===== src/rtl/seq_alu.sv =====
// rtl/seq_alu.sv - handshaked ALU with single-cycle ops and iterative shift-add multiply
`timescale 1ns/1ps

module seq_alu #(
   parameter int WIDTH = 8
) (
   input  logic                 clock,
   input  logic                 reset,
   input  logic                 in_valid,
   output logic                 in_ready,
   input  logic [WIDTH-1:0]     a,
   input  logic [WIDTH-1:0]     b,
   input  logic [2:0]           op,
   output logic                 out_valid,
   input  logic                 out_ready,
   output logic [2*WIDTH-1:0]   result,
   output logic                 zero,
   output logic                 err
);

   localparam int CW = $clog2(WIDTH);
   localparam logic [CW-1:0] LAST = CW'(WIDTH - 1);

   localparam logic [2:0] OP_ADD = 3'd0;
   localparam logic [2:0] OP_SUB = 3'd1;
   localparam logic [2:0] OP_XOR = 3'd2;
   localparam logic [2:0] OP_MUL = 3'd3;
   localparam logic [2:0] OP_AND = 3'd4;
   localparam logic [2:0] OP_OR  = 3'd5;

   typedef enum logic [1:0] {
      S_IDLE,
      S_MUL,
      S_HOLD
   } state_t;

   state_t               state_q, state_d;
   logic [WIDTH-1:0]     a_q, a_d;
   logic [WIDTH-1:0]     b_q, b_d;
   logic [CW-1:0]        cnt_q, cnt_d;
   logic [2*WIDTH-1:0]   acc_q, acc_d;
   logic [2*WIDTH-1:0]   result_q, result_d;
   logic                 zero_q, zero_d;
   logic                 err_q, err_d;

   logic                 accept;
   logic [WIDTH:0]       sum_w;
   logic [WIDTH:0]       diff_w;
   logic [2*WIDTH-1:0]   calc_res;
   logic                 calc_err;
   logic [2*WIDTH-1:0]   partial;
   logic [2*WIDTH-1:0]   acc_next;

   assign in_ready  = (state_q == S_IDLE) || ((state_q == S_HOLD) && out_ready);
   assign out_valid = (state_q == S_HOLD);
   assign accept    = in_valid && in_ready;
   assign result    = result_q;
   assign zero      = zero_q;
   assign err       = err_q;

   // Extra top bit carries the carry (ADD) or the borrow (SUB, modulo 2^(WIDTH+1)).
   assign sum_w  = {1'b0, a} + {1'b0, b};
   assign diff_w = {1'b0, a} - {1'b0, b};

   assign partial  = b_q[cnt_q] ? ({{WIDTH{1'b0}}, a_q} << cnt_q) : '0;
   assign acc_next = acc_q + partial;

   always_comb begin
      calc_res = '0;
      calc_err = 1'b0;
      case (op)
         OP_ADD:  calc_res = {{(WIDTH-1){1'b0}}, sum_w};
         OP_SUB:  calc_res = {{(WIDTH-1){1'b0}}, diff_w};
         OP_XOR:  calc_res = {{WIDTH{1'b0}}, a ^ b};
         OP_AND:  calc_res = {{WIDTH{1'b0}}, a & b};
         OP_OR:   calc_res = {{WIDTH{1'b0}}, a | b};
         OP_MUL:  calc_res = '0;
         default: calc_err = 1'b1;
      endcase
   end

   always_comb begin
      state_d  = state_q;
      a_d      = a_q;
      b_d      = b_q;
      cnt_d    = cnt_q;
      acc_d    = acc_q;
      result_d = result_q;
      zero_d   = zero_q;
      err_d    = err_q;
      case (state_q)
         S_IDLE, S_HOLD: begin
            if (accept) begin
               a_d = a;
               b_d = b;
               if (op == OP_MUL) begin
                  acc_d   = '0;
                  cnt_d   = '0;
                  state_d = S_MUL;
               end else begin
                  result_d = calc_res;
                  zero_d   = (calc_res == '0);
                  err_d    = calc_err;
                  state_d  = S_HOLD;
               end
            end else if ((state_q == S_HOLD) && out_ready) begin
               state_d = S_IDLE;
            end
         end
         S_MUL: begin
            acc_d = acc_next;
            cnt_d = cnt_q + CW'(1);
            if (cnt_q == LAST) begin
               result_d = acc_next;
               zero_d   = (acc_next == '0);
               err_d    = 1'b0;
               state_d  = S_HOLD;
            end
         end
         default: state_d = S_IDLE;
      endcase
   end

   always_ff @(posedge clock or posedge reset) begin
      if (reset) begin
         state_q  <= S_IDLE;
         a_q      <= '0;
         b_q      <= '0;
         cnt_q    <= '0;
         acc_q    <= '0;
         result_q <= '0;
         zero_q   <= 1'b0;
         err_q    <= 1'b0;
      end else begin
         state_q  <= state_d;
         a_q      <= a_d;
         b_q      <= b_d;
         cnt_q    <= cnt_d;
         acc_q    <= acc_d;
         result_q <= result_d;
         zero_q   <= zero_d;
         err_q    <= err_d;
      end
   end

endmodule


===== config.mk =====
export PLATFORM = ihp-sg13g2
export DESIGN_NAME = seq_alu
export DESIGN_NICKNAME = d
export VERILOG_FILES = /design/src/rtl/seq_alu.sv
export SDC_FILE = /design/constraint.sdc
export NUM_CORES = 1
export LEC_CHECK = 0
export BUFFER_PORTS_ARGS = -buffer_cell sg13g2_buf_2
export CORE_ASPECT_RATIO = 1.1
export CORE_MARGIN = 17
export CORE_UTILIZATION = 46
export CTS_CLUSTER_SIZE = 6
export DETAILED_ROUTE_END_ITERATION = 8
export HOLD_SLACK_MARGIN = 0.03
export PLACE_DENSITY = 0.67
export SKIP_CTS_REPAIR_TIMING = 1
export SLEW_MARGIN = 0
export SYNTH_ARGS = -nofsm -noshare
export SYNTH_HDL_FRONTEND = slang
export SYNTH_SLANG_ARGS = --single-unit

===== constraint.sdc =====
create_clock -name clock -period 4.46 [get_ports clock]
set_input_delay 0.669 -clock clock [delete_from_list [all_inputs] [get_ports clock]]
set_output_delay 0.669 -clock clock [all_outputs]
set_load 0.005 [all_outputs]

Yosys cells after proc, flatten, opt, wreduce, memory -nomap -nowiden:

Index checks and enable logic that the tools add are counted.

* add/subtract/negate cells: 4
* reductions and logical operators: 14
* $lt $le $gt $ge: 1
* muxes and demuxes: 28
* shift-type cells: 1
* equal/unequal tests: 13
* bitwise logic cells: 3

Operators with widths (number)
* $mux W16: 6
* $pmux W16 S2: 2
* $pmux W9 S5: 1
* $logic_not A16 Y1: 2
* $add A16 B16 Y16: 1
* $shl A8 B3 Y16: 1
* $add A8 B8 Y9: 1
* $eq A3 B3 Y1 const B: 3
* $sub A8 B8 Y9: 1
* $and A8 B8 Y8: 1
* $mux W1: 8
* $mux W2: 4
* $ne A2 B2 Y1 const B: 4
* $or A8 B8 Y8: 1
* $xor A8 B8 Y8: 1
* $eq A3 B2 Y1 const B: 2
* $mux W3: 2
* $pmux W3 S2: 1
* $reduce_or A6 Y1: 1
* $lt A3 B4 Y1 const B: 1
* $pmux W1 S2: 2
* $pmux W2 S2: 1
* $reduce_and A2 Y1: 2
* $reduce_and A4 Y1: 1
* 13 further kinds: 14

* bits in registers: 55
* output and inout bits: 20

Logic depth before layout (Yosys ltp):

Gate-level depths: netlist of the first run.

* depth in word-level cells: 7
* mapped depth: 17
* mapped depth without buffers: 13

Worst setup path before layout of the first run:

Ideal clock, no wire load.

* path kind: input to register
* start: input port op[2]
* end: register result_q[8], in the netlist result[8]
* data arrival time: 2384 ps
* path slack: 1948 ps
* cell stages on the path: 15
* setup time: 128 ps
* path through: buf_2 -> or2_1 -> buf_2 -> nor4_1 -> o21ai_1 -> and3_1 -> nor4_1 -> a22oi_1 -> o21ai_1 -> nand3_1 -> a21oi_2 -> mux2_1 -> and4_1 -> nand2b_1 -> a22oi_1

* cells in the longest elaborated chain, start to end: 5
* elaborated cells between the ends (all ways): 12
* those cells by class: eq/ne (6); mux (4); reduce/logical (2)

RTL lines
* from (decl): line 13 `input logic [2:0] op,`
* $eq A3 B3 Y1, or another cell as far along: line 71 `case (op)`
* $pmux W9 S5: line 71
* $mux W16: line 96 `if (op == OP_MUL) begin`
* $mux W16: line 93 `if (accept) begin`
* $pmux W16 S2: line 91 `case (state_q)`
* to (signal assigned): line 140 `result_q <= result_d;`
* to (decl): line 42 `logic [2*WIDTH-1:0] result_q, result_d;`

Several ways; a longest one is shown, not always the timed one. The select of a mux whose other input is x is not followed.
A chain may end at the register's enable or synchronous reset.

Worst setup path in the final report of the first run:

* start: input port op[0]
* end: register zero_q, in the netlist zero

* cells in the longest elaborated chain, start to end: 6
* elaborated cells between the ends (all ways): 13
* those cells by class: eq/ne (6); mux (4); reduce/logical (3)

RTL lines
* $eq A3 B3 Y1, or another cell as far along: line 71
* $pmux W9 S5: line 71
* $logic_not A16 Y1: line 102 `zero_d = (calc_res == '0);`
* $mux W1: line 96
* $mux W1: line 93
* $pmux W1 S2: line 91
* to (signal assigned): line 141 `zero_q <= zero_d;`
* to (decl): line 43 `logic zero_q, zero_d;`

Several ways; a longest one is shown, not always the timed one. The select of a mux whose other input is x is not followed.

==> qor.yml, run 1 <==
status: "completed"
syn-num-nets: 654
yosys-top-cells-area: "dfrbpq_1, o21ai_1, mux2_1"
yosysTopAreaCell: "dfrbpq_1"
htreeDepth: 3
clock_skew_ps: 2.74
drv_fanout: 0
synth.most_common_cell: "o21ai_1"
coreArea_um2: 18400
hold_violations: 0
fp-row-count: 37
routed_wl_um: 18300
yosys.area.top_type_share_pct: 30.5
clock_latency_ps: 180
clkTransAtPathRegs_ps: 30
nets: 694
final_area_um2: 9080
dp_hpwl_um: 15000
num-fill-cells: 1093
die-area_um2: 29800
crit_top_cell: "o21ai_1"
cp-startpoint: "op[0]"
drv_slew: 0
worst-path-stages: 15
initial_core_util_pct: 48.0
dpl_cell_area_um2: 8860
grt_pass1_wl_um: 29100
crit_type: "input port to flip-flop"
regToRegSetupSlack_ps: 1660
antennaDiodeCount: 0
arrival_ps: 2900
first_global_vias: 4485
cp_num_buf_inv: 3
period_share_pct: 63.9
avgSynthCellArea_um2: 14.0
dr_wl_metal4_um: 1080
io_pins: 43
die_w_um: 166
crit_slowest_cell: "nor4_1"
cp_max_fo: 7
p_leak_nw: 625
drt-metal2-wl_um: 10000
firstDrtPassIters: 4
crit_family: "compound AO/OA/AOI/OAI gates"
wl_per_cell_um: 27.3
hp-class: "flip-flop to flip-flop"
wl_metal3_um: 7150
vdd_drop_max_v: 0.00343
tap_cells: 0
drt_iter0_markers: 289
cts_tree: "built"
die_h_um: 179
grt.total_usage_pct: 8.46
cts-root-buf: "buf_8"
grt_max_degree: 9
slew_headroom_pct: 87.5
synthesis.area_um2: 8830
port_buffers: 42
powerDensity_nw_per_um2: 225
cp-start-kind: "input port"
reg2reg_from: "cnt_q[0]$_DFFE_PP0P_"
antenna_found_initial: 0
synth_seq_cells: 55
worst_pin_slew_ps: 314
ys_warn_count: 1
gp_congestion: 0.485
drc: 0
ys_types: 40
vias_per_cell: 6.85
synth-main-ff-cell: "dfrbpq_1"
endpoint: "zero$_DFFE_PP0P_"
r2r_cells: 13
critical_path.max_stage_delay_ps: 230
numCtsBuffers: 9
rsz0062_at_grt: "no"
finalSetupViolations: 0
end_kind: "flip-flop"
drive_gt1_share_pct: 9.70
clk_path_buf_depth: 2
min_period_ps: 2850
r2r-end: "acc_q[14]$_DFFE_PP0P_"
synthTopCellsByCount: "o21ai_1, nand2_1, dfrbpq_1"
vias: 4589
drtAntennaViolNets: 0
max_freq_ghz: 0.351
overflow: 0
required_ps: 4510
fin_tns_setup_ps: 0
ys_seq_area_share_pct: 30.5
clock_sinks: 55
maxCapViolCount: 0
synthCells: 631
area_delta_synth_final_pct: 2.86
cp_cell_sequence: "buf_2, inv_1, buf_1, nor3_1, o21ai_1, o21ai_1, nor4_1, a22oi_1, o21ai_1, nand3_1, a21oi_2, xnor2_1, a221oi_1, a22oi_1, o21ai_1"
[report_power, final]
part / total, mW / switching, mW / internal (mW)
sequential: 0.926 / 0.0899 / 0.836
combinational: 0.850 / 0.483 / 0.367
clock: 0.267 / 0.117 / 0.149
total: 2.04 / 0.690 / 1.35
[area by class of cell]
class                   count  area, um2  area share (%)
multi-input cells         487       5280            58.2
repair buffers             89        722            7.95
flip-flops and latches     55       2690            29.7
clock buffers               9        212            2.34
inverters                  29        161            1.78
clock inverters             1       5.44          0.0600
[stage by stage]
step	utilization, %	cells	setup WS, ps	power, mW	hold WS (ps)
3_5_place_dp	48.2	660	1470	1.78	278
3_3_place_gp	48.2	660	1530	1.76	272
4_1_cts	49.4	670	1660	2.05	287
5_1_grt	49.4	670	1410	2.17	303
2_1_floorplan	-	631	1950	1.67	270
6_report	49.4	670	1610	2.04	285
[worst min-delay path by stage]
| stage | slack [ps] | cells past startpoint | end | startpoint |
|---|---|---|---|---|
| after floorplan | 270 | 2 | result[9]$_DFFE_PP0P_ | result[9]$_DFFE_PP0P_ |
| after global placement | 270 | 2 | result[9]$_DFFE_PP0P_ | result[9]$_DFFE_PP0P_ |
| after detailed placement | 280 | 2 | result[14]$_DFFE_PP0P_ | result[14]$_DFFE_PP0P_ |
| after CTS | 290 | 2 | result[14]$_DFFE_PP0P_ | result[14]$_DFFE_PP0P_ |
| after global routing | 300 | 2 | result[9]$_DFFE_PP0P_ | result[9]$_DFFE_PP0P_ |
| final | 290 | 2 | result[9]$_DFFE_PP0P_ | result[9]$_DFFE_PP0P_ |
[cells by family after synthesis]
kind of cell    count (synthesis)  synth area share, %
compound gates                162                 18.4
simple gates                  242                 24.7
buf+inv                        89                 9.62
xor+xnor                       46                 7.56
flops                          55                 30.5
mux                            37                 9.19
[registers in the layout (all words and copies together), names as in the netlist]
name     count
acc_q       16
result      16
err          1
a_q          8
cnt_q        3
state_q      2
zero         1
b_q          8
[layout by cell type, fill, tap and decap left out, drive strengths merged, types with 13 or more instances in the layout]
master,n
inv,30
o21ai,83
mux2,30
nor2,40
or2,13
xnor2,33
a21oi,39
and2,18
nor2b,15
a21o,18
nand2,58
nand3,31
nand4,15
xor2,13
buf,98
dfrbpq,55
nor3,14
a22oi,13
[per-layer routing]
metal   part of all wire [%]  vias up  GRT usage, %
Metal5                     0        -             0
Metal3                    39      142          11.3
Metal1                     -     2327             -
Metal2                    55     2120          23.9
Metal4                   5.9        0         0.569
[worst reg2reg max path, delay by kind of cell, from the launching register on]
family          cells  stage delay (ps)
buf+inv             1              270
simple gates        5              810
xor+xnor            1              150
mux                 1              390
compound gates      5              820
flops               1              210
Power figures use the tool's default switching activity.
==> run 2: changes to the inputs <==
- PLACE_DENSITY: 0.67 -> 0.7
- clock period: 4.46 -> 2.57 ns (I/O delays scaled with it)
==> qor.yml, run 2 (synthesized netlist as in run 1, its figures left out) <==
status: "completed"  # unchanged
r2r_cells: 14  # was 13
routed_wl_um: 18600  # was 18300 um
hp-class: "flip-flop to flip-flop"  # unchanged
min_path_cells: 2  # unchanged
drc: 0  # unchanged
antennaDiodeCount: 0  # unchanged
cp-start-kind: "flip-flop"  # was input port
min_to: "result[15]$_DFFE_PP0P_"  # was result[9]$_DFFE_PP0P_
crit_slowest_cell: "mux4_1"  # was nor4_1
hold_start: "result[15]$_DFFE_PP0P_"  # was result[9]$_DFFE_PP0P_
cp-startpoint: "cnt_q[0]$_DFFE_PP0P_"  # was op[0]
clkTransAtPathRegs_ps: 30  # about the same
clock_skew_ps: 3.91  # was 2.74 ps
end_kind: "flip-flop"  # unchanged
drv_fanout: 0  # unchanged
fin_tns_setup_ps: 0  # unchanged
numCtsBuffers: 9  # unchanged
antenna_found_initial: 0  # unchanged
tap_cells: 0  # unchanged
cp_cell_sequence: "mux4_1, and4_2, o21ai_1, buf_2, nand4_1, a22oi_1, nor3_2, a21o_1, a21o_2, o21ai_1, nor2b_1, xor2_1, and3_1, a21o_1"  # was buf_2, inv_1, buf_1, nor3_1, o21ai_1, o21ai_1, nor4_1, a22oi_1, o21ai_1, nand3_1, a21oi_2, xnor2_1, a221oi_1, a22oi_1, o21ai_1
num-fill-cells: 1108  # was 1093
io_pins: 43  # unchanged
vias: 4727  # was 4589
critical_path.max_stage_delay_ps: 290  # was 230 ps
cp_max_fo: 7  # unchanged
nets: 714  # was 694
arrival_ps: 2500  # was 2900 ps
powerDensity_nw_per_um2: 395  # was 225 nW/um2
cts_tree: "built"  # unchanged
vias_per_cell: 6.85  # about the same
regToRegSetupSlack_ps: 140  # was 1660 ps
grt.total_usage_pct: 8.56  # was 8.46%
p_leak_nw: 607  # was 625 nW
gp_congestion: 0.517  # was 0.485
cts-root-buf: "buf_8"  # unchanged
worst_pin_slew_ps: 311  # was 314 ps
die_h_um: 179  # unchanged
drtAntennaViolNets: 0  # unchanged
port_buffers: 42  # unchanged
finalSetupViolations: 0  # unchanged
htreeDepth: 3  # unchanged
period_share_pct: 94.6
firstDrtPassIters: 5  # was 4
min_period_ps: 2430
clock_sinks: 55  # unchanged
crit_type: "flip-flop to flip-flop"  # was input port to flip-flop
clock_latency_ps: 180  # about the same
fp-row-count: 37  # unchanged
area_delta_synth_final_pct: 5.02  # was 2.86%
drive_gt1_share_pct: 10.7  # was 9.70%
hold_violations: 0  # unchanged
first_global_vias: 4576  # was 4485
r2r-end: "acc_q[10]$_DFFE_PP0P_"  # was acc_q[14]$_DFFE_PP0P_
slew_headroom_pct: 87.6  # was 87.5%
grt_pass1_wl_um: 29800  # was 29100 um
die-area_um2: 29800  # unchanged
maxCapViolCount: 0  # unchanged
clk_path_buf_depth: 2  # unchanged
die_w_um: 166  # unchanged
grt_max_degree: 9  # unchanged
drv_slew: 0  # unchanged
max_freq_ghz: 0.411
wl_per_cell_um: 27.0  # was 27.3 um
reg2reg_from: "cnt_q[0]$_DFFE_PP0P_"  # unchanged
vdd_drop_max_v: 0.00821  # was 0.00343 V
dp_hpwl_um: 15100  # was 15000 um
fin_util_pct: 50.4  # was 49.4%
coreArea_um2: 18400  # unchanged
drt_iter0_markers: 412  # was 289
required_ps: 2640  # was 4510 ps
overflow: 0  # unchanged
initial_core_util_pct: 48.0  # unchanged
final_common_cell: "o21ai_1"  # unchanged
layout_common_cells: "o21ai_1, buf_1, nand2_1"  # was o21ai_1, nand2_1, dfrbpq_1
## run 2: changes by cell type in the layout (fill, tap and decap cells not counted), sizes merged
cell / change
buf: +20
## run 2: report_power, final
part / internal [mW] / switching (mW) / total (mW)
registers: 1.45 / 0.168 / 1.62
clock network: 0.259 / 0.218 / 0.478
logic: 0.689 / 0.873 / 1.56
## run 2: cell type report
cell class | count | area (um2) | share of cell area [%]
Inverter | 29 | 161 | 1.74
Multi-Input combinational cell | 487 | 5290 | 57.1
Clock buffer | 9 | 212 | 2.29
Clock inverter | 1 | 5.44 | 0.0587
Timing Repair Buffer | 109 | 898 | 9.69
Sequential cell | 55 | 2700 | 29.1
## run 2: worst max path at each step
stage               slack [ps]                endpoint  cells past startpoint
CTS                          3  result[14]$_DFFE_PP0P_                     12
global placement           110  result[14]$_DFFE_PP0P_                     14
finish                     140   acc_q[10]$_DFFE_PP0P_                     14
floorplan                  340   result[8]$_DFFE_PP0P_                     15
global route               -50  result[14]$_DFFE_PP0P_                     15
detailed placement        -0.7  result[14]$_DFFE_PP0P_                     12
## run 2: per-stage QoR
stage	cell area (um2)	total power, mW	hold slack [ps]	setup slack (ps)	std cells
after CTS	9210	3.63	286	3.47	685
after detailed placement	8990	3.15	278	-0.719	675
after global routing	9270	3.86	302	-48.1	690
final	9270	3.66	281	138	690
after global placement	8990	3.10	273	110	675
after floorplan	8830	2.90	270	342	631
## run 2: critical path, delay by kind of cell, from the launching register on
family / cells / cell delay (ps)
DFF: 1 / 270
buffers and inverters: 1 / 140
and+or+nand+nor: 5 / 650
AOI/OAI and AO/OA: 6 / 800
muxes: 1 / 290
xor gates and xnor gates: 1 / 170
## run 2: routing by layer
| layer | global-route usage (%) | vias up | wire (um) | part of all wire (%) |
|---|---|---|---|---|
| Metal5 | 0 | - | 0 | 0 |
| Metal4 | 0.886 | 0 | 1320 | 7.1 |
| Metal3 | 11.7 | 208 | 7400 | 40 |
| Metal2 | 23.5 | 2150 | 9920 | 53 |
| Metal1 | - | 2369 | - | - |
==> run 3: changes to the inputs <==
- clock period: 2.57 -> 2.2 ns (I/O delays scaled with it)
==> qor.yml, run 3 (synthesized netlist as in run 1, its figures left out) <==
wl_metal3_um: 7600  # was 7400 um
numCtsBuffers: 9  # unchanged
min_period_ps: 2480  # was 2430 ps
cts_tree: "built"  # unchanged
violations: "negative setup slack"
clkTransAtPathRegs_ps: 30  # about the same
vias: 5104  # was 4727
hold_start: "result[9]$_DFFE_PP0P_"  # was result[15]$_DFFE_PP0P_
placedCellCount: 776  # was 675
initial_core_util_pct: 48.0  # unchanged
status: "complete, but fails checks"  # was completed
dr_wl_metal4_um: 1210  # was 1320 um
layout_common_cells: "buf_1, o21ai_1, buf_2"  # was o21ai_1, buf_1, nand2_1
die_w_um: 166  # unchanged
powerDensity_nw_per_um2: 441  # was 395 nW/um2
drtAntennaViolNets: 0  # unchanged
coreArea_um2: 18400  # unchanged
vias_per_cell: 6.39  # was 6.85
htreeDepth: 3  # unchanged
tap_cells: 0  # unchanged
clock_sinks: 55  # unchanged
routed_wl_um: 19800  # was 18600 um
nets: 823  # was 714
clock_skew_ps: 3.17  # was 3.91 ps
cp_max_fo: 5  # was 7
vdd_drop_max_v: 0.00619  # was 0.00821 V
required_ps: 2230  # was 2640 ps
grt_max_degree: 9  # unchanged
dpl_cell_area_um2: 9760  # was 8990 um2
final_area_um2: 10300  # was 9270 um2
area_delta_synth_final_pct: 16.2  # was 5.02%
clk_path_buf_depth: 2  # unchanged
drt_iter0_markers: 341  # was 412
worst_pin_slew_ps: 280  # was 311 ps
max_freq_ghz: 0.404  # was 0.411 GHz
hold_violations: 0  # unchanged
die-area_um2: 29800  # unchanged
p_leak_nw: 562  # was 607 nW
die_h_um: 179  # unchanged
regToRegSetupSlack_ps: -280  # was 140 ps
drv_slew: 0  # unchanged
firstDrtPassIters: 4  # was 5
crit_type: "flip-flop to flip-flop"  # unchanged
port_buffers: 42  # unchanged
cp-start-kind: "flip-flop"  # unchanged
rsz0062_at_grt: "yes"
r2r_cells: 14  # unchanged
fp-row-count: 37  # unchanged
maxCapViolCount: 0  # unchanged
fin_cells: 799  # was 690
first_global_vias: 4797  # was 4576
grt.total_usage_pct: 9.04  # was 8.56%
overflow: 0  # unchanged
drv_fanout: 0  # unchanged
wl_per_cell_um: 24.8  # was 27.0 um
arrival_ps: 2510  # was 2500 ps
r2r-end: "zero$_DFFE_PP0P_"  # was acc_q[10]$_DFFE_PP0P_
io_pins: 43  # unchanged
drc: 0  # unchanged
cts-root-buf: "buf_8"  # unchanged
antennaDiodeCount: 0  # unchanged
clock_latency_ps: 170  # was 180 ps
finalSetupViolations: 11  # was 0
slew_headroom_pct: 88.8  # was 87.6%
final_common_cell: "buf_1"  # was o21ai_1
gp_congestion: 0.487  # was 0.517
finalWorstSetupSlack_ps: -275  # was 138 ps
dp_hpwl_um: 16100  # was 15100 um
period_share_pct: 113  # was 94.6%
min_to: "result[9]$_DFFE_PP0P_"  # was result[15]$_DFFE_PP0P_
antenna_found_initial: 0  # unchanged
reg2reg_from: "cnt_q[0]$_DFFE_PP0P_"  # unchanged
grt_pass1_wl_um: 31300  # was 29800 um
drive_gt1_share_pct: 12.6  # was 10.7%
end_kind: "flip-flop"  # unchanged
num-fill-cells: 1051  # was 1108
drt-metal2-wl_um: 11000  # was 9920 um
min_path_cells: 2  # unchanged
hp-class: "flip-flop to flip-flop"  # unchanged
fin_tns_setup_ps: -1160  # was 0 ps
run 3: final cells by class:
class	instances	area, um2	share of cell area [%]
repair buffers	218	1810	17.7
clock buffers	9	212	2.07
inverters	29	161	1.57
clock inverters	1	5.44	0.0531
flip-flops and latches	55	2700	26.3
multi-input cells	487	5360	52.3
run 3: worst max-delay path by stage:
stage / from / cells after the start / slack (ps) / to
floorplan: cnt_q[0]$_DFFE_PP0P_ / 16 / 20 / zero$_DFFE_PP0P_
global placement: cnt_q[0]$_DFFE_PP0P_ / 16 / -270 / zero$_DFFE_PP0P_
detailed placement: cnt_q[0]$_DFFE_PP0P_ / 15 / -360 / zero$_DFFE_PP0P_
CTS: cnt_q[0]$_DFFE_PP0P_ / 15 / -410 / zero$_DFFE_PP0P_
global route: cnt_q[0]$_DFFE_PP0P_ / 14 / -430 / zero$_DFFE_PP0P_
finish: cnt_q[0]$_DFFE_PP0P_ / 14 / -280 / zero$_DFFE_PP0P_
run 3: per-layer routing:
metal	track usage, %	up-vias	part of all wire (%)
Metal1	-	2579	-
Metal4	0.269	4	6.1
Metal2	26.2	2324	55
Metal3	11.9	197	38
Metal5	0	-	0.061
run 3: critical path, cell delays in order, from the launching register on:
cell      delay (ps)
dfrbpq_2         250
mux4_1           290
and4_2           120
o21ai_1           80
buf_2            110
nand3b_1         100
a22oi_1          190
nor3_2            80
a21o_1           130
a221oi_1         220
nor4_2            70
o21ai_1          130
xor2_1           170
nand4_1          230
o21ai_1          150
run 3: through the flow:
step	setup WS, ps	util, %	hold slack, ps	power, mW
finish	-275	55.7	288	4.52
global route	-435	55.7	306	4.81
CTS	-407	54.3	289	4.44
detailed placement	-357	53.1	279	3.88
global placement	-269	53.1	274	3.82
floorplan	18.2	-	270	3.39
run 3: report_power, final:
part	internal [mW]	switching [mW]
clock	0.303	0.235
sequential	1.70	0.180
combinational	0.985	1.12
